--- src/rtl/half_exp2_split_pkg.sv ---
// ---------------------------------------------------------------------------
// half_exp2_split_pkg: half-precision field widths and constants for the split.
// Rev 1.0
// ---------------------------------------------------------------------------
`default_nettype none

package half_exp2_split_pkg;

  localparam int HALF_W   = 16;
  localparam int EXP_W    = 5;
  localparam int MANT_W   = 10;
  localparam int BIAS     = 15;

  localparam logic [HALF_W-1:0] QNAN = 16'h7E00;
  localparam logic [HALF_W-1:0] NMAX = 16'h7FFF;
  localparam logic [HALF_W-1:0] NMIN = 16'h8000;
  localparam logic [EXP_W-1:0]  EXP_MAX = '1;

  // Unsigned magnitude in Q16.24 covers every finite half exactly.
  localparam int Q_INT_W  = 16;
  localparam int Q_FRAC_W = 24;
  localparam int Q_W      = Q_INT_W + Q_FRAC_W;
  localparam int LZ_W     = 5;

  typedef enum logic [1:0] {
    CLS_FIN = 2'd0,
    CLS_INF = 2'd1,
    CLS_NAN = 2'd2
  } cls_t;

endpackage

`default_nettype wire

--- src/rtl/half_exp2_split_lzc24.sv ---
// ---------------------------------------------------------------------------
// lzc24: combinational leading-zero count of a 24-bit word (24 when zero).
// Rev 1.0
// ---------------------------------------------------------------------------
`default_nettype none

module lzc24
  import half_exp2_split_pkg::*;
(
  input  logic [Q_FRAC_W-1:0] d,
  output logic [LZ_W-1:0]     cnt
);

  // Ascending scan lets the most significant set bit win.
  always_comb begin
    cnt = LZ_W'(Q_FRAC_W);
    for (int i = 0; i < Q_FRAC_W; i++) begin
      if (d[i]) cnt = LZ_W'(Q_FRAC_W - 1 - i);
    end
  end

endmodule

`default_nettype wire

--- src/rtl/half_exp2_split.sv ---
// ---------------------------------------------------------------------------
// half_exp2_split: 3-stage split of half x into n=floor(x) and f=x-n (half).
// Rev 1.0
// ---------------------------------------------------------------------------
`default_nettype none

module half_exp2_split
  import half_exp2_split_pkg::*;
#(
  parameter PRECISION = "HALF"
)
(
  input  logic              clk,
  input  logic              rst,
  input  logic              in_valid,
  output logic              in_ready,
  input  logic [HALF_W-1:0] a,
  output logic              out_valid,
  input  logic              out_ready,
  output logic [HALF_W-1:0] n,
  output logic [HALF_W-1:0] f,
  output logic              ovf,
  output logic              nan
);

  generate
    if (PRECISION != "HALF") begin : g_bad_precision
      $error("half_exp2_split: only PRECISION=\"HALF\" is supported");
    end
  endgenerate

  logic stall;
  logic adv;

  // S1 state
  logic             v1_q, v1_d;
  logic             s1_sign_q, s1_sign_d;
  cls_t             s1_cls_q, s1_cls_d;
  logic [Q_W-1:0]   s1_mag_q, s1_mag_d;
  // S2 state
  logic                v2_q, v2_d;
  logic [HALF_W-1:0]   s2_n_q, s2_n_d;
  logic                s2_ovf_q, s2_ovf_d;
  logic                s2_nan_q, s2_nan_d;
  logic [Q_FRAC_W-1:0] s2_fo_q, s2_fo_d;
  // S3 / output state
  logic              v3_q, v3_d;
  logic [HALF_W-1:0] n_q, n_d;
  logic [HALF_W-1:0] f_q, f_d;
  logic              ovf_q, ovf_d;
  logic              nan_q, nan_d;

  assign stall     = v3_q & ~out_ready;
  assign adv       = ~stall;
  assign in_ready  = ~stall;
  assign out_valid = v3_q;
  assign n         = n_q;
  assign f         = f_q;
  assign ovf       = ovf_q;
  assign nan       = nan_q;

  // ---------------- S1: unpack / classify ----------------
  logic [EXP_W-1:0]  a_exp;
  logic [MANT_W-1:0] a_mant;
  logic [5:0]        a_shamt;

  assign a_exp   = a[HALF_W-2 -: EXP_W];
  assign a_mant  = a[MANT_W-1:0];
  // Normal operand {1,mant} sits at weight 2^(exp-BIAS-MANT_W); in Q.24 that is a left shift by exp-1.
  assign a_shamt = 6'(a_exp) - 6'(BIAS + MANT_W - Q_FRAC_W);

  always_comb begin
    v1_d      = v1_q;
    s1_sign_d = s1_sign_q;
    s1_cls_d  = s1_cls_q;
    s1_mag_d  = s1_mag_q;
    if (adv) begin
      v1_d      = in_valid;
      s1_sign_d = a[HALF_W-1];
      if (a_exp == EXP_MAX) s1_cls_d = (a_mant != '0) ? CLS_NAN : CLS_INF;
      else                  s1_cls_d = CLS_FIN;
      if (a_exp == '0) s1_mag_d = Q_W'(a_mant);
      else             s1_mag_d = Q_W'({1'b1, a_mant}) << a_shamt;
    end
  end

  // ---------------- S2: fixed-point split / negate ----------------
  logic [Q_INT_W-1:0]  i_part;
  logic [Q_FRAC_W-1:0] f_part;
  logic [Q_INT_W:0]    i_up;

  assign i_part = s1_mag_q[Q_W-1:Q_FRAC_W];
  assign f_part = s1_mag_q[Q_FRAC_W-1:0];
  // Magnitude of floor(x) for negative x: I, or I+1 when a fraction remains.
  assign i_up   = {1'b0, i_part} + {{Q_INT_W{1'b0}}, |f_part};

  always_comb begin
    v2_d     = v2_q;
    s2_n_d   = s2_n_q;
    s2_ovf_d = s2_ovf_q;
    s2_nan_d = s2_nan_q;
    s2_fo_d  = s2_fo_q;
    if (adv) begin
      v2_d     = v1_q;
      s2_n_d   = i_part;
      s2_ovf_d = 1'b0;
      s2_nan_d = 1'b0;
      s2_fo_d  = f_part;
      case (s1_cls_q)
        CLS_NAN: begin
          s2_n_d   = '0;
          s2_fo_d  = '0;
          s2_nan_d = 1'b1;
        end
        CLS_INF: begin
          s2_n_d   = s1_sign_q ? NMIN : NMAX;
          s2_fo_d  = '0;
          s2_ovf_d = 1'b1;
        end
        default: begin
          if (s1_sign_q) begin
            s2_fo_d = -f_part;
            if (i_up > {1'b0, NMIN}) begin
              s2_n_d   = NMIN;
              s2_ovf_d = 1'b1;
            end else begin
              s2_n_d   = ~i_up[Q_INT_W-1:0] + 16'd1;
            end
          end else if (i_part[Q_INT_W-1]) begin
            s2_n_d   = NMAX;
            s2_ovf_d = 1'b1;
          end
        end
      endcase
    end
  end

  // ---------------- S3: normalize / pack ----------------
  logic [LZ_W-1:0]     lz;
  logic [Q_FRAC_W-1:0] fo_norm;
  logic [HALF_W-1:0]   f_pack;

  lzc24 u_lzc24 (
    .d   (s2_fo_q),
    .cnt (lz)
  );

  assign fo_norm = s2_fo_q << lz;

  // Leading one at p = 23-lz gives exponent p-9 = (BIAS-1)-lz; p<10 stays subnormal.
  always_comb begin
    f_pack = '0;
    if (s2_nan_q) begin
      f_pack = QNAN;
    end else if (s2_fo_q == '0) begin
      f_pack = '0;
    end else if (lz <= LZ_W'(BIAS - 2)) begin
      f_pack = {1'b0, EXP_W'(BIAS - 1) - lz, fo_norm[Q_FRAC_W-2 -: MANT_W]};
    end else begin
      f_pack = {{(HALF_W-MANT_W){1'b0}}, s2_fo_q[MANT_W-1:0]};
    end
  end

  always_comb begin
    v3_d  = v3_q;
    n_d   = n_q;
    f_d   = f_q;
    ovf_d = ovf_q;
    nan_d = nan_q;
    if (adv) begin
      v3_d  = v2_q;
      n_d   = s2_n_q;
      f_d   = f_pack;
      ovf_d = s2_ovf_q;
      nan_d = s2_nan_q;
    end
  end

  always_ff @(posedge clk or posedge rst) begin
    if (rst) begin
      v1_q      <= 1'b0;
      s1_sign_q <= 1'b0;
      s1_cls_q  <= CLS_FIN;
      s1_mag_q  <= '0;
      v2_q      <= 1'b0;
      s2_n_q    <= '0;
      s2_ovf_q  <= 1'b0;
      s2_nan_q  <= 1'b0;
      s2_fo_q   <= '0;
      v3_q      <= 1'b0;
      n_q       <= '0;
      f_q       <= '0;
      ovf_q     <= 1'b0;
      nan_q     <= 1'b0;
    end else begin
      v1_q      <= v1_d;
      s1_sign_q <= s1_sign_d;
      s1_cls_q  <= s1_cls_d;
      s1_mag_q  <= s1_mag_d;
      v2_q      <= v2_d;
      s2_n_q    <= s2_n_d;
      s2_ovf_q  <= s2_ovf_d;
      s2_nan_q  <= s2_nan_d;
      s2_fo_q   <= s2_fo_d;
      v3_q      <= v3_d;
      n_q       <= n_d;
      f_q       <= f_d;
      ovf_q     <= ovf_d;
      nan_q     <= nan_d;
    end
  end

endmodule

`default_nettype wire

--- config.mk ---
export PLATFORM = asap7
export DESIGN_NAME = half_exp2_split
export DESIGN_NICKNAME = d
export VERILOG_FILES = /design/src/rtl/half_exp2_split_pkg.sv /design/src/rtl/half_exp2_split_lzc24.sv /design/src/rtl/half_exp2_split.sv
export SDC_FILE = /design/constraint.sdc
export NUM_CORES = 1
export LEC_CHECK = 0
export ABC_AREA = 0
export BUFFER_PORTS_ARGS = -buffer_cell BUFx2_ASAP7_75t_R
export CAP_MARGIN = 20
export CORE_ASPECT_RATIO = 2
export CORE_MARGIN = 0.75
export CORE_UTILIZATION = 45
export CORNER = TC
export DETAILED_ROUTE_END_ITERATION = 16
export PLACE_DENSITY = 0.76
export RECOVER_POWER = 25
export SYNTH_ARGS = -nofsm -noshare
export SYNTH_HDL_FRONTEND = slang
export SYNTH_SLANG_ARGS = --single-unit
--- constraint.sdc ---
# times in ps, capacitances in fF
create_clock -name clk -period 510 [get_ports clk]
set_input_delay 102 -clock clk [delete_from_list [all_inputs] [get_ports clk]]
set_output_delay 102 -clock clk [all_outputs]
set_load 5 [all_outputs]
Word level (Yosys, flattened, before mapping)
Cells that the tools add are included.
{"block": "totals", "wordCells": 77, "output_inout_bits": 36, "input_bits": 20, "regBits": 122}
{"block": "classes", "n_reduce_logical": 5, "n_shift": 2, "magnitude_cmp": 2, "n_bitwise": 4, "addsub": 5, "n_mux": 42, "n_eq_ne": 3}
{"op": "two-way mux 5 bit", "count": 16}
{"op": "two-way mux 15 bit", "count": 4}
{"op": "two-way mux 16 bit", "count": 3}
{"op": "two-way mux 24 bit", "count": 2}
{"op": "two-way mux 40 bit", "count": 1}
{"op": "<< shifter 11 x 6 -> 40 bit", "count": 1}
{"op": "two-way mux 4 bit", "count": 8}
{"op": "case mux 16 bit (2 select lines)", "count": 1}
{"op": "logical NOT 24 bit", "count": 1}
{"op": "negator 24 bit", "count": 1}
{"op": "OR reduction 24 bit", "count": 1}
{"op": "<< shifter 24 x 5 -> 23 bit", "count": 1}
{"op": "adder 16 x 1 -> 17 bit", "count": 1}
{"op": "> comparator 17 x 16 -> 1 bit, second input constant", "count": 1}
{"op": "adder 16 x 1 -> 16 bit, second input constant", "count": 1}
{"op": "NOT 16 bit", "count": 1}
{"op": "nonzero test 10 bit", "count": 1}
{"op": "subtractor 5 x 1 -> 6 bit, second input constant", "count": 1}
{"op": "equality test 5 bit, second input constant", "count": 1}
{"op": "<= comparator 5 x 4 -> 1 bit, second input constant", "count": 1}
{"op": "logical NOT 5 bit", "count": 1}
{"op": "subtractor 4 x 5 -> 5 bit, first input constant", "count": 1}
{"op": "two-way mux 1 bit", "count": 4}
{"op": "two-way mux 2 bit", "count": 2}
{"op": "6 further kinds", "count": 7}

Logic depth before layout (Yosys ltp)
Gate-level depths: netlist of the first run.
{"block": "logic_depth", "word_depth": 28, "depth_mapped": 12, "ltp_nobuf": 9}

Modules after synthesis
From an unflattened synthesis of the first run, not the netlist that was laid out.
{"block": "unflattened", "hier_cells": 979, "area_unflattened_um2": 125.971}
{"module": "half_exp2_split", "n_inst": 1, "cells_each": 926, "seq_area_each_um2": 45.490, "area_per_inst_um2": 121.145}
{"module": "lzc24", "n_inst": 1, "cells_each": 53, "seq_area_each_um2": 0.000, "area_per_inst_um2": 4.826}

Worst setup path before layout of the first run
No wires, ideal clock.
{"block": "synth_path", "path_kind": "register -> register", "from": "register s1_mag_q[29]", "to": "register s2_n_q[0]", "period_less_slack_ps": 420.9, "arrival_time_ps": 412.3, "path_slack_ps": 89.1, "setup_time_ps": 8.5, "n_path_buf": 1, "path_stages_with_launch": 11, "required_ps": 501.5, "path_cell_list": "DFFASRHQNx1 -> OR4x1 -> OR4x1 -> OR3x1 -> OR2x2 -> OR4x1 -> AO22x2 -> AND2x4 -> BUFx12f -> AO221x1 -> OA211x2"}
{"block": "synth_between", "elab_chain_cells": 5}
{"item": "start, declared", "line": "half_exp2_split.sv:39", "text": "logic [Q_W-1:0] s1_mag_q, s1_mag_d;"}
{"item": "start signal, assigned", "line": "half_exp2_split.sv:199", "text": "s1_mag_q <= s1_mag_d;"}
{"item": "adder 16 x 1 -> 17 bit", "line": "half_exp2_split.sv:95", "text": "assign i_up = {1'b0, i_part} + {{Q_INT_W{1'b0}}, |f_part};"}
{"item": "> comparator 17 x 16 -> 1 bit", "line": "half_exp2_split.sv:123", "text": "if (i_up > {1'b0, NMIN}) begin"}
{"item": "two-way mux 16 bit", "line": "half_exp2_split.sv:123"}
{"item": "two-way mux 16 bit", "line": "half_exp2_split.sv:121", "text": "if (s1_sign_q) begin"}
{"item": "case mux 16 bit (2 select lines)", "line": "half_exp2_split.sv:109", "text": "case (s1_cls_q)"}
{"item": "end signal, assigned", "line": "half_exp2_split.sv:201", "text": "s2_n_q <= s2_n_d;"}
{"item": "end, declared", "line": "half_exp2_split.sv:42", "text": "logic [HALF_W-1:0] s2_n_q, s2_n_d;"}
No other way between the ends.
A chain may end at the register's enable or synchronous reset.

Worst setup path in the final report of the first run
{"block": "layout_path", "from": "register s2_fo_q[7]", "to": "register f_q[2] (netlist: f[2])"}
{"block": "layout_between", "elab_chain_cells": 21, "word_cells_on_any_way": 23, "cone_classes": "order compare (1); shift (1); mux (20); reduce/logical (1)"}
{"item": "start, declared", "line": "half_exp2_split.sv:45", "text": "logic [Q_FRAC_W-1:0] s2_fo_q, s2_fo_d;"}
{"item": "start signal, assigned", "line": "half_exp2_split.sv:204", "text": "s2_fo_q <= s2_fo_d;"}
{"item": "two-way mux 4 bit", "line": "half_exp2_split_lzc24.sv:18", "text": "if (d[i]) cnt = LZ_W'(Q_FRAC_W - 1 - i);"}
{"item": "two-way mux 5 bit (16 in a row)", "line": "half_exp2_split_lzc24.sv:18"}
{"item": "<< shifter 24 x 5 -> 23 bit or <= comparator 5 x 4 -> 1 bit (tied branches)", "line": "half_exp2_split.sv:148, half_exp2_split.sv:157"}
{"item": "two-way mux 15 bit", "line": "half_exp2_split.sv:157", "text": "end else if (lz <= LZ_W'(BIAS - 2)) begin"}
{"item": "two-way mux 15 bit *", "line": "half_exp2_split.sv:155", "text": "end else if (s2_fo_q == '0) begin"}
{"item": "two-way mux 15 bit *", "line": "half_exp2_split.sv:153", "text": "if (s2_nan_q) begin"}
{"item": "end signal, assigned", "line": "half_exp2_split.sv:192", "text": "f_q <= '0;"}
{"item": "end signal, assigned", "line": "half_exp2_split.sv:207", "text": "f_q <= f_d;"}
{"item": "end, declared", "line": "half_exp2_split.sv:49", "text": "logic [HALF_W-1:0] f_q, f_d;"}
Mark *: on every way between the ends. The rest lies on a longest branch, timed or not.

==> impl_metrics.py, run 1 <==
metrics = {
    "placement": {
        "dp_hpwl_um": 2450,
        "placed_area_um2": 138,
        "dp_slack_ps": 70.7,
        "gp_congestion": 0.606,
        "io_buffers": 54,
        "place_inst": 1265,
    },
    "timing": {
        "finalClockSkew_ps": 9.15,
        "fmax_ghz": 2.22,
        "final.setup.tns_ps": 0,
        "finalHoldViolCount": 0,
        "finalCritPeriodShare": 0.884,
        "max_slew_margin": -0.376,
        "drv_slew": 55,
        "grt_setup_unrepaired": "false",
        "period_minus_slack_ps": 451,
        "hold_slack_ps": 42.1,
        "layout_setup_ws_ps": 59.0,
        "setup_viol": 0,
        "tightest_slew_ps": 440,
    },
    "floorplanning": {
        "dieWidth_um": 13.4,
        "initial_core_util": 0.457,
        "num_rows": 87,
        "dieArea_um2": 338,
        "core_um2": 278,
        "ioPinCount": 56,
        "die_h_um": 25.3,
    },
    "setup_path": {
        "crit_type": "reg -> reg",
        "crit_path_end_kind": "flop",
        "reg2reg_slack_ps": 59,
        "rr_endpoint": "f[2]$_DFFE_PP0N_",
        "crit_fanout": 23,
        "arrival_ps": 521,
        "cp.required_ps": 580,
        "r2r_cells": 9,
        "timing.rr.start": "s2_fo_q[7]$_DFFE_PP0N_",
        "crit_path_start_kind": "flop",
    },
    "hold_path": {
        "hold_end": "v1_q$_DFFE_PP0N_",
        "hp-class": "in -> reg",
        "holdCritStartpoint": "in_valid",
        "whs_path_depth": 2,
    },
    "power": {
        "p_per_area_nw_per_um2": 12700,
        "power_mw": 1.85,
        "peakVddDrop_mv": 3.35,
        "p_leak_nw": 99.2,
    },
    "detailed_routing": {
        "top_layer_used": "M6",
        "dr_wl_m4_um": 192,
        "m3_length_um": 1790,
        "drtIter0Drc": 276,
        "avgRoutedWirePerCell_um": 2.32,
        "m2_length_um": 825,
        "viasPerCell": 7.51,
        "ant_nets": 0,
        "vias": 9734,
        "firstDrtPassIters": 4,
        "drc": 0,
        "totalWireLength_um": 3010,
    },
    "layout": {
        "fin_util": 0.522,
        "final_cells": 1297,
        "antennaDiodeCount": 0,
        "syn_to_final_growth_pct": 14.3,
        "drive_above_1_share": 0.302,
        "fin_nets": 1130,
        "nFillCells": 1428,
        "final_area_um2": 145,
        "final_cell_mix": "120 x DFFASRHQNx1, 120 x TIEHIx1, 116 x INVx1",
    },
    "synth": {
        "synth_area_um2": 127,
        "ys_seq_area_frac": 0.358,
        "ys_warn_count": 1,
        "ys.flop_type": "DFFASRHQNx1",
        "ys_ff_latch": 120,
        "synth_top_area_cell": "DFFASRHQNx1",
        "synth_top_area_frac": 0.358,
        "synthTopCellsByArea": "DFFASRHQNx1 36%, AO21x1 5.8%, NAND2x1 5.2%",
        "synthArstFlopShare": 1.00,
        "syn_area_per_cell_um2": 0.131,
        "yosys.cell_types.count": 43,
        "syn_inst": 967,
    },
    "status": {
        "violations": "max-capacitance violations, max-slew violations",
        "status": "complete, but fails checks",
    },
    "clock_tree": {
        "cts-htree-levels": 4,
        "clock_latency_ps": 81,
        "cts_tree": "built",
        "clk_pin_slew_ps": 13,
        "cts_buffer_depth": 2,
        "cts-root-buf": "BUFx8",
        "post_cts_resized": 0,
        "cts_num_sinks": 120,
        "numCtsBuffers": 17,
        "cts_hold_buf": 0,
        "postCtsSetupBuffers": 0,
    },
    "grt": {
        "grt_use_total": 0.110,
        "grt-ovfl-total": 0,
        "grt_start_max_net_pins": 80,
        "grt_pass1_wl_um": 4610,
        "grt_pass1_vias": 8753,
    },
    "job": {
        "maxCapViolCount": 1,
    },
}
power by group:
part,internal (mW),switching [mW],leakage (nW)
combinational,0.444,0.531,68.1
sequential,0.366,0.0931,20.1
clock,0.268,0.144,11.0
worst max-delay path: stages (launching register included):
cell and delay (ps):
DFFASRHQNx1 83, INVx1 29, OA211x2 38, OA211x2 37
AOI21x1 32, OAI21x1 67, AO32x1 55, OA21x2 28
OA211x2 35, OR4x1 38
registers in the layout, indices dropped and copies added, names as in the netlist, 2 cells and up:
signal and cells:
f 14, s1_mag_q 40, s2_fo_q 24, s2_n_q 16
s1_cls_q 2, n 16
worst max path at each step:
stage	startpoint	to	slack, ps	cells past startpoint
after global placement	s2_fo_q[15]$_DFFE_PP0N_	f[0]$_DFFE_PP0N_	71	9
final	s2_fo_q[7]$_DFFE_PP0N_	f[2]$_DFFE_PP0N_	59	9
after detailed placement	s2_fo_q[5]$_DFFE_PP0N_	f[7]$_DFFE_PP0N_	71	9
after CTS	s2_fo_q[7]$_DFFE_PP0N_	f[2]$_DFFE_PP0N_	68	9
after floorplan	rst	f[0]$_DFFE_PP0N_	86	1
after global routing	s2_fo_q[15]$_DFFE_PP0N_	f[0]$_DFFE_PP0N_	48	9
cells by family after synthesis:
kind of cell | Yosys count | share of synthesized area
XOR/XNOR | 32 | 0.0404
buffers and inverters | 180 | 0.0790
AND/OR/NAND/NOR | 291 | 0.211
adder cells (fa/ha/maj) | 2 | 0.00207
other | 2 | 0.000689
flip-flops | 120 | 0.358
AO/OA/AOI/OAI | 340 | 0.308
area by class of cell:
cell class / instances / area (µm²) / area share
multi-input cells: 665 / 71.3 / 0.492
flip-flops and latches: 120 / 45.5 / 0.314
clock buffers: 22 / 6.24 / 0.0430
tie cells: 121 / 5.29 / 0.0365
repair buffers: 68 / 5.26 / 0.0363
inverters: 117 / 5.15 / 0.0355
well taps: 174 / 5.07 / 0.0350
clock inverters: 10 / 1.21 / 0.00834
layer usage:
layer  vias to the layer above  global-route usage
M1                        3643                   -
M2                        5446               0.180
M3                         528               0.268
M4                         115              0.0231
M5                           2              0.0557
M6                           0                   0
M7                           -                   0
cells in the mapped netlist, drive strengths merged (26+ instances only):
| master | count |
|---|---|
| XNOR2 | 30 |
| DFFASRHQN | 120 |
| AO21 | 84 |
| INV | 117 |
| OR3 | 29 |
| AND3 | 31 |
| NAND2 | 76 |
| OA21 | 61 |
| OA211 | 48 |
| AND2 | 60 |
| AO22 | 26 |
| BUF | 63 |
Power figures use the tool's default switching activity.
==> run 2: changes to the inputs <==
ABC_AREA = 1   (was 0)
==> run 2 against run 1 <==
Effect of this change: the flow finishes with violations (max-capacitance violations, max-slew violations, negative setup slack); total power is 4.9% higher; register-to-register slack lost 69 ps; fmax is 13% lower; largest cell class unchanged.
==> impl_metrics.py, run 2 <==
metrics = {
    "status": {
        "status": "complete, but fails checks",
        "violations": "max-capacitance violations, max-slew violations, negative setup slack",
    },
    "power": {
        "p_per_area_nw_per_um2": 12300,
        "peakVddDrop_mv": 3.52,
        "p_leak_nw": 114,
        "power_mw": 1.94,
    },
    "setup_path": {
        "arrival_ps": 572,
        "crit_path_start_kind": "flop",
        "crit_type": "reg -> reg",
        "slowest_stage": "DFFASRHQNx1",
        "cp.required_ps": 562,
        "critPathMaxStageDelay_ps": 64,
        "crit_chain": "NAND2x1, NOR2x1, NAND2x1, NOR3x1, NAND3x1, NAND3x1, BUFx3, NAND2x1, OAI21x1, NAND2x2, NOR2x2, NAND2x2, NOR2x2, NAND2x2, NOR3x2, NAND3x2, NOR3x2, AOI21x1, NOR2x2, OR2x2, AOI22x1",
        "crit_fanout": 3,
        "crit_path_end_kind": "flop",
    },
    "clock_tree": {
        "cts_hold_buf": 0,
        "cts_tree": "built",
        "cts-htree-levels": 4,
        "cts-root-buf": "BUFx8",
        "numCtsBuffers": 17,
        "cts_buffer_depth": 2,
        "clk_pin_slew_ps": 11,
        "clock_latency_ps": 80,
        "cts_num_sinks": 120,
    },
    "floorplanning": {
        "initial_core_util": 0.456,
        "num_rows": 90,
        "die_h_um": 26.0,
        "dieWidth_um": 13.8,
        "ioPinCount": 56,
        "dieArea_um2": 358,
        "core_um2": 297,
    },
    "synth": {
        "synthXorXnorAreaFrac": 0.0332,
        "ys_seq_area_frac": 0.336,
        "synth.most_common_cell": "INVx1",
        "synth_top_area_cell": "DFFASRHQNx1",
        "synth-simple-area-share": 0.277,
        "synth_compound_area_frac": 0.266,
        "syn_area_per_cell_um2": 0.127,
        "yosys.cell_types.count": 43,
        "synth_common_cells": "146 x INVx1, 120 x DFFASRHQNx1, 108 x NOR2x1, 99 x AO21x1, 87 x NAND2x1",
        "synthArstFlopShare": 1.00,
        "synth_comb_area_leader": "simple AND/OR/NAND/NOR gates",
        "ys_warn_count": 1,
        "syn_inst": 1066,
        "synth_area_um2": 135,
        "ys.flop_type": "DFFASRHQNx1",
        "synth_top_area_frac": 0.336,
        "ys_ff_latch": 120,
        "synthTopCellsByArea": "DFFASRHQNx1 34%, NOR2x1 7.0%, AO21x1 6.4%",
        "synth_fa_ha_area_frac": 0.00194,
    },
    "detailed_routing": {
        "avgRoutedWirePerCell_um": 1.96,
        "dr_wl_m4_um": 174,
        "ant_nets": 0,
        "viasPerCell": 6.68,
        "m3_length_um": 1710,
        "totalWireLength_um": 2860,
        "vias": 9730,
        "m2_length_um": 839,
        "firstDrtPassIters": 4,
        "drtIter0Drc": 200,
        "drc": 0,
    },
    "timing": {
        "fmax_ghz": 1.92,
        "setup_viol": 15,
        "period_minus_slack_ps": 520,
        "grt_setup_unrepaired": "true",
        "max_slew_margin": -0.481,
        "tightest_slew_ps": 474,
        "layout_setup_ws_ps": -9.74,
        "finalClockSkew_ps": 8.11,
        "drv_slew": 55,
        "final.setup.tns_ps": -80.7,
        "hold_slack_ps": 44.2,
        "finalCritPeriodShare": 1.02,
        "finalHoldViolCount": 0,
    },
    "layout": {
        "fin_nets": 1286,
        "nFillCells": 1508,
        "final_common_cell": "INVx1",
        "fin_util": 0.532,
        "largest_register_ffs": 40,
        "final_cells": 1456,
        "syn_to_final_growth_pct": 16.6,
        "antennaDiodeCount": 0,
        "top_regs": "s1_mag_q x40, s2_fo_q x24",
        "final_cell_mix": "145 x INVx1, 120 x DFFASRHQNx1, 120 x TIEHIx1",
        "top_register": "s1_mag_q",
        "final_area_um2": 158,
        "drive_above_1_share": 0.248,
    },
    "grt": {
        "grt_start_max_net_pins": 68,
        "grt-ovfl-total": 0,
        "grt_use_total": 0.0995,
        "grt_pass1_wl_um": 4490,
        "grt_pass1_vias": 9062,
    },
    "placement": {
        "placed_area_um2": 149,
        "dp_hpwl_um": 2320,
        "io_buffers": 54,
        "gp_congestion": 0.590,
        "place_inst": 1409,
        "dp_slack_ps": -7.28,
    },
    "job": {
        "maxCapViolCount": 1,
    },
    "hold_path": {
        "hp-class": "in -> reg",
    },
}
run 2: critical path: cells and delay by family, from the launching register on:
family                 cells  cell delay [ps]
buffers and inverters      1               24
DFF                        1               64
AOI/OAI and AO/OA          3               57
and+or+nand+nor           17              343
run 2: cell families after synthesis:
group / after synthesis
XOR/XNOR: 28
buffers and inverters: 205
other: 2
AND/OR/NAND/NOR: 379
adder cells (fa/ha/maj): 2
AO/OA/AOI/OAI: 330
flip-flops: 120
run 2: cell type report:
class / count / area [µm²] / share of cell area
multi-input combinational: 739 / 78.3 / 0.497
sequential: 120 / 45.5 / 0.288
inverter: 149 / 6.68 / 0.0423
tap: 180 / 5.25 / 0.0333
clock inverter: 5 / 0.408 / 0.00259
timing repair buffer: 118 / 9.70 / 0.0615
clock buffer: 24 / 6.55 / 0.0415
tie: 121 / 5.29 / 0.0336
run 2: what timing repair did:
action,in CTS,in global routing
pin swaps,8,13
endpoints found under the setup margin,16,26
setup buffers,7,11
resized for setup,0,4
run 2: layer usage:
metal  track usage  up-vias  share of wire
M7               0        -              0
M6               0        0              0
M5          0.0426        0          0.046
M4          0.0198       70          0.061
M3           0.246      424           0.60
M2           0.170     5387           0.29
M1               -     3849              -
run 2: power breakdown:
group	switching [mW]	internal, mW	leakage, nW
Sequential	0.0715	0.381	19.8
Clock	0.131	0.272	10.7
Combinational	0.665	0.416	83.7
Total	0.867	1.07	114
run 2: worst paths after layout:
path,start,end,slack (ps),cells after the start
setup / recovery,s1_mag_q[5]$_DFFE_PP0N_,s2_ovf_q$_DFFE_PP0N_,-10,21
hold / removal,in_valid,v1_q$_DFFE_PP0N_,44,2
setup reg to reg,s1_mag_q[5]$_DFFE_PP0N_,s2_ovf_q$_DFFE_PP0N_,-10,21
hold reg to reg,f[1]$_DFFE_PP0N_,f[1]$_DFFE_PP0N_,56,1
max in group asynchronous,rst,s1_mag_q[7]$_DFFE_PP0N_,99,3
min in group asynchronous,rst,n[10]$_DFFE_PP0N_,138,2
==> run 3: changes to the inputs <==
CORE_MARGIN = 1.5   (was 0.75)
==> run 3 against run 2 <==
Effect of this change: the flow finishes with violations (max-capacitance violations, max-slew violations); global-route usage down 1.4 points; highest routed layer unchanged; critical path type unchanged; routed wire length rose by 0.94%; critical endpoint is now s2_n_q[12]$_DFFE_PP0N_; final cell count is 0.69% higher.
==> impl_metrics.py, run 3 (synthesized netlist as in run 2, its figures left out) <==
metrics = {
    "timing": {
        "finalHoldViolCount": 0,
        "max_slew_margin": -0.845,
        "fmax_ghz": 1.96,
        "tightest_slew_ps": 590,
        "drv_slew": 68,
        "period_minus_slack_ps": 510,
        "grt_setup_unrepaired": "true",
        "final.setup.tns_ps": 0,
        "hold_slack_ps": 45.6,
        "layout_setup_ws_ps": 0.394,
        "finalCritPeriodShare": 0.999,
        "finalClockSkew_ps": 8.37,
        "setup_viol": 0,
    },
    "status": {
        "violations": "max-capacitance violations, max-slew violations",
        "status": "complete, but fails checks",
    },
    "clock_tree": {
        "clk_pin_slew_ps": 12,
        "clock_latency_ps": 80,
        "numCtsBuffers": 17,
        "cts_num_sinks": 120,
        "cts-root-buf": "BUFx8",
        "cts-htree-levels": 4,
        "cts_buffer_depth": 2,
        "cts_tree": "built",
    },
    "layout": {
        "final_cells": 1466,
        "top_register": "s1_mag_q",
        "final_common_cell": "INVx1",
        "fin_nets": 1293,
        "antennaDiodeCount": 0,
        "final_cell_mix": "145 x INVx1, 120 x DFFASRHQNx1, 120 x TIEHIx1",
        "syn_to_final_growth_pct": 17.7,
        "drive_above_1_share": 0.255,
        "final_area_um2": 159,
        "largest_register_ffs": 40,
        "top_regs": "s1_mag_q x40, s2_fo_q x24",
    },
    "grt": {
        "grt_pass1_wl_um": 4560,
        "grt-ovfl-total": 0,
        "grt_pass1_vias": 9193,
        "grt_use_total": 0.0855,
        "grt_start_max_net_pins": 94,
    },
    "power": {
        "peakVddDrop_mv": 4.64,
        "p_switching_mw": 0.884,
        "pwr-share-clk": 0.212,
        "swShare": 0.452,
        "p_per_area_nw_per_um2": 12300,
        "power_frac_comb": 0.555,
        "seqPwrFrac": 0.233,
        "p_int_mw": 1.07,
        "p_leak_nw": 116,
    },
    "setup_path": {
        "crit_fanout": 4,
        "slowest_stage": "DFFASRHQNx1",
        "crit_chain": "NAND2x1, NOR2x1, NAND2x1, NOR2x2, NAND3x1, OAI21x1, NOR3x1, BUFx3, NAND3x1, XOR2x2, NAND2x2, NOR2x2, NAND2x2, NOR3x2, NAND3x2, BUFx3, XNOR2x2, NOR3x1, OAI21x1, AOI21x1",
        "crit_family": "simple AND/OR/NAND/NOR gates",
        "cp.required_ps": 566,
        "crit_path_end_kind": "flop",
        "arrival_ps": 565,
        "crit_path_start_kind": "flop",
        "critPathMaxStageDelay_ps": 62,
        "crit_type": "reg -> reg",
        "critPathBufInv": 2,
    },
    "placement": {
        "dp_slack_ps": -5.28,
        "io_buffers": 54,
        "gp_congestion": 0.591,
        "dp_hpwl_um": 2370,
        "place_inst": 1412,
        "placed_area_um2": 150,
    },
    "floorplanning": {
        "dieArea_um2": 420,
        "dieWidth_um": 15.3,
        "ioPinCount": 56,
        "initial_core_util": 0.456,
        "die_h_um": 27.5,
        "num_rows": 90,
        "core_um2": 297,
    },
    "hold_path": {
        "hp-class": "in -> reg",
    },
    "detailed_routing": {
        "totalWireLength_um": 2890,
        "vias": 9792,
        "drtIter0Drc": 116,
        "viasPerCell": 6.68,
        "drc": 0,
        "firstDrtPassIters": 4,
        "ant_nets": 0,
        "avgRoutedWirePerCell_um": 1.97,
    },
    "job": {
        "maxCapViolCount": 1,
    },
}
-- run 3: cell types whose count changed in the layout (fill, tap and decap cells not counted), sizes merged --
cell	delta
CKINVDC	+1
BUF	+5
INV	+4
-- run 3: worst paths after layout --
path	end	slack, ps	depth (start not counted)	from
min	v1_q$_DFFE_PP0N_	46	2	in_valid
max in group asynchronous	s2_fo_q[12]$_DFFE_PP0N_	118	3	rst
max reg2reg	s2_n_q[12]$_DFFE_PP0N_	0.4	20	s1_mag_q[6]$_DFFE_PP0N_
min in group asynchronous	n[10]$_DFFE_PP0N_	182	2	rst
min reg2reg	f[1]$_DFFE_PP0N_	56	1	f[1]$_DFFE_PP0N_
max	s2_n_q[12]$_DFFE_PP0N_	0.4	20	s1_mag_q[6]$_DFFE_PP0N_
-- run 3: cell type report --
cell class | instances | area, µm²
Fill cell | 1559 | 137
Multi-Input combinational cell | 739 | 78.4
Sequential cell | 120 | 45.5
Timing Repair Buffer | 125 | 10.6
Inverter | 149 | 6.68
Clock buffer | 22 | 6.30
Tie cell | 121 | 5.29
Tap cell | 180 | 5.25
Clock inverter | 10 | 1.18
-- run 3: metal layers --
| metal | routed length (µm) | track usage |
|---|---|---|
| M6 | 0 | 0 |
| M5 | 135 | 0.0328 |
| M7 | 0 | 0 |
| M4 | 175 | 0.0215 |
| M2 | 883 | 0.150 |
| M3 | 1690 | 0.205 |
-- run 3: what timing repair did --
| item | 4_1_cts | 5_1_grt |
|---|---|---|
| pin swaps | 17 | 24 |
| endpoints found under the setup margin | 16 | 26 |
| setup buffers | 14 | 8 |
| endpoints found under the hold margin | 0 | 0 |
| gates resized for setup | 1 | 3 |
| hold buffers | 0 | 0 |
-- run 3: worst reg2reg max path, stage delays in order (launching register included) --
cell and delay, ps:
DFFASRHQNx1 62, NAND2x1 24, NOR2x1 18, NAND2x1 27, NOR2x2 26, NAND3x1 21, OAI21x1 18, NOR3x1 23
BUFx3 25, NAND3x1 10, XOR2x2 34, NAND2x2 18, NOR2x2 15, NAND2x2 19, NOR3x2 20, NAND3x2 22
BUFx3 24, XNOR2x2 36, NOR3x1 15, OAI21x1 12, AOI21x1 16
-- run 3: power groups by stage --
stage / logic, mW / clock network (mW) / registers (mW)
finish: 1.09 / 0.415 / 0.455
global route: 1.14 / 0.429 / 0.462
CTS: 1.08 / 0.419 / 0.455
detailed placement: 1.08 / 0 / 0.459
global placement: 1.07 / 0 / 0.458
floorplan: 0.919 / 0 / 0.456
-- run 3: per-stage QoR --
stage	total power, mW	utilization
after CTS	1.96	0.534
after floorplan	1.37	-
after global routing	2.03	0.537
after global placement	1.53	0.504
after detailed placement	1.54	0.504
final	1.96	0.537
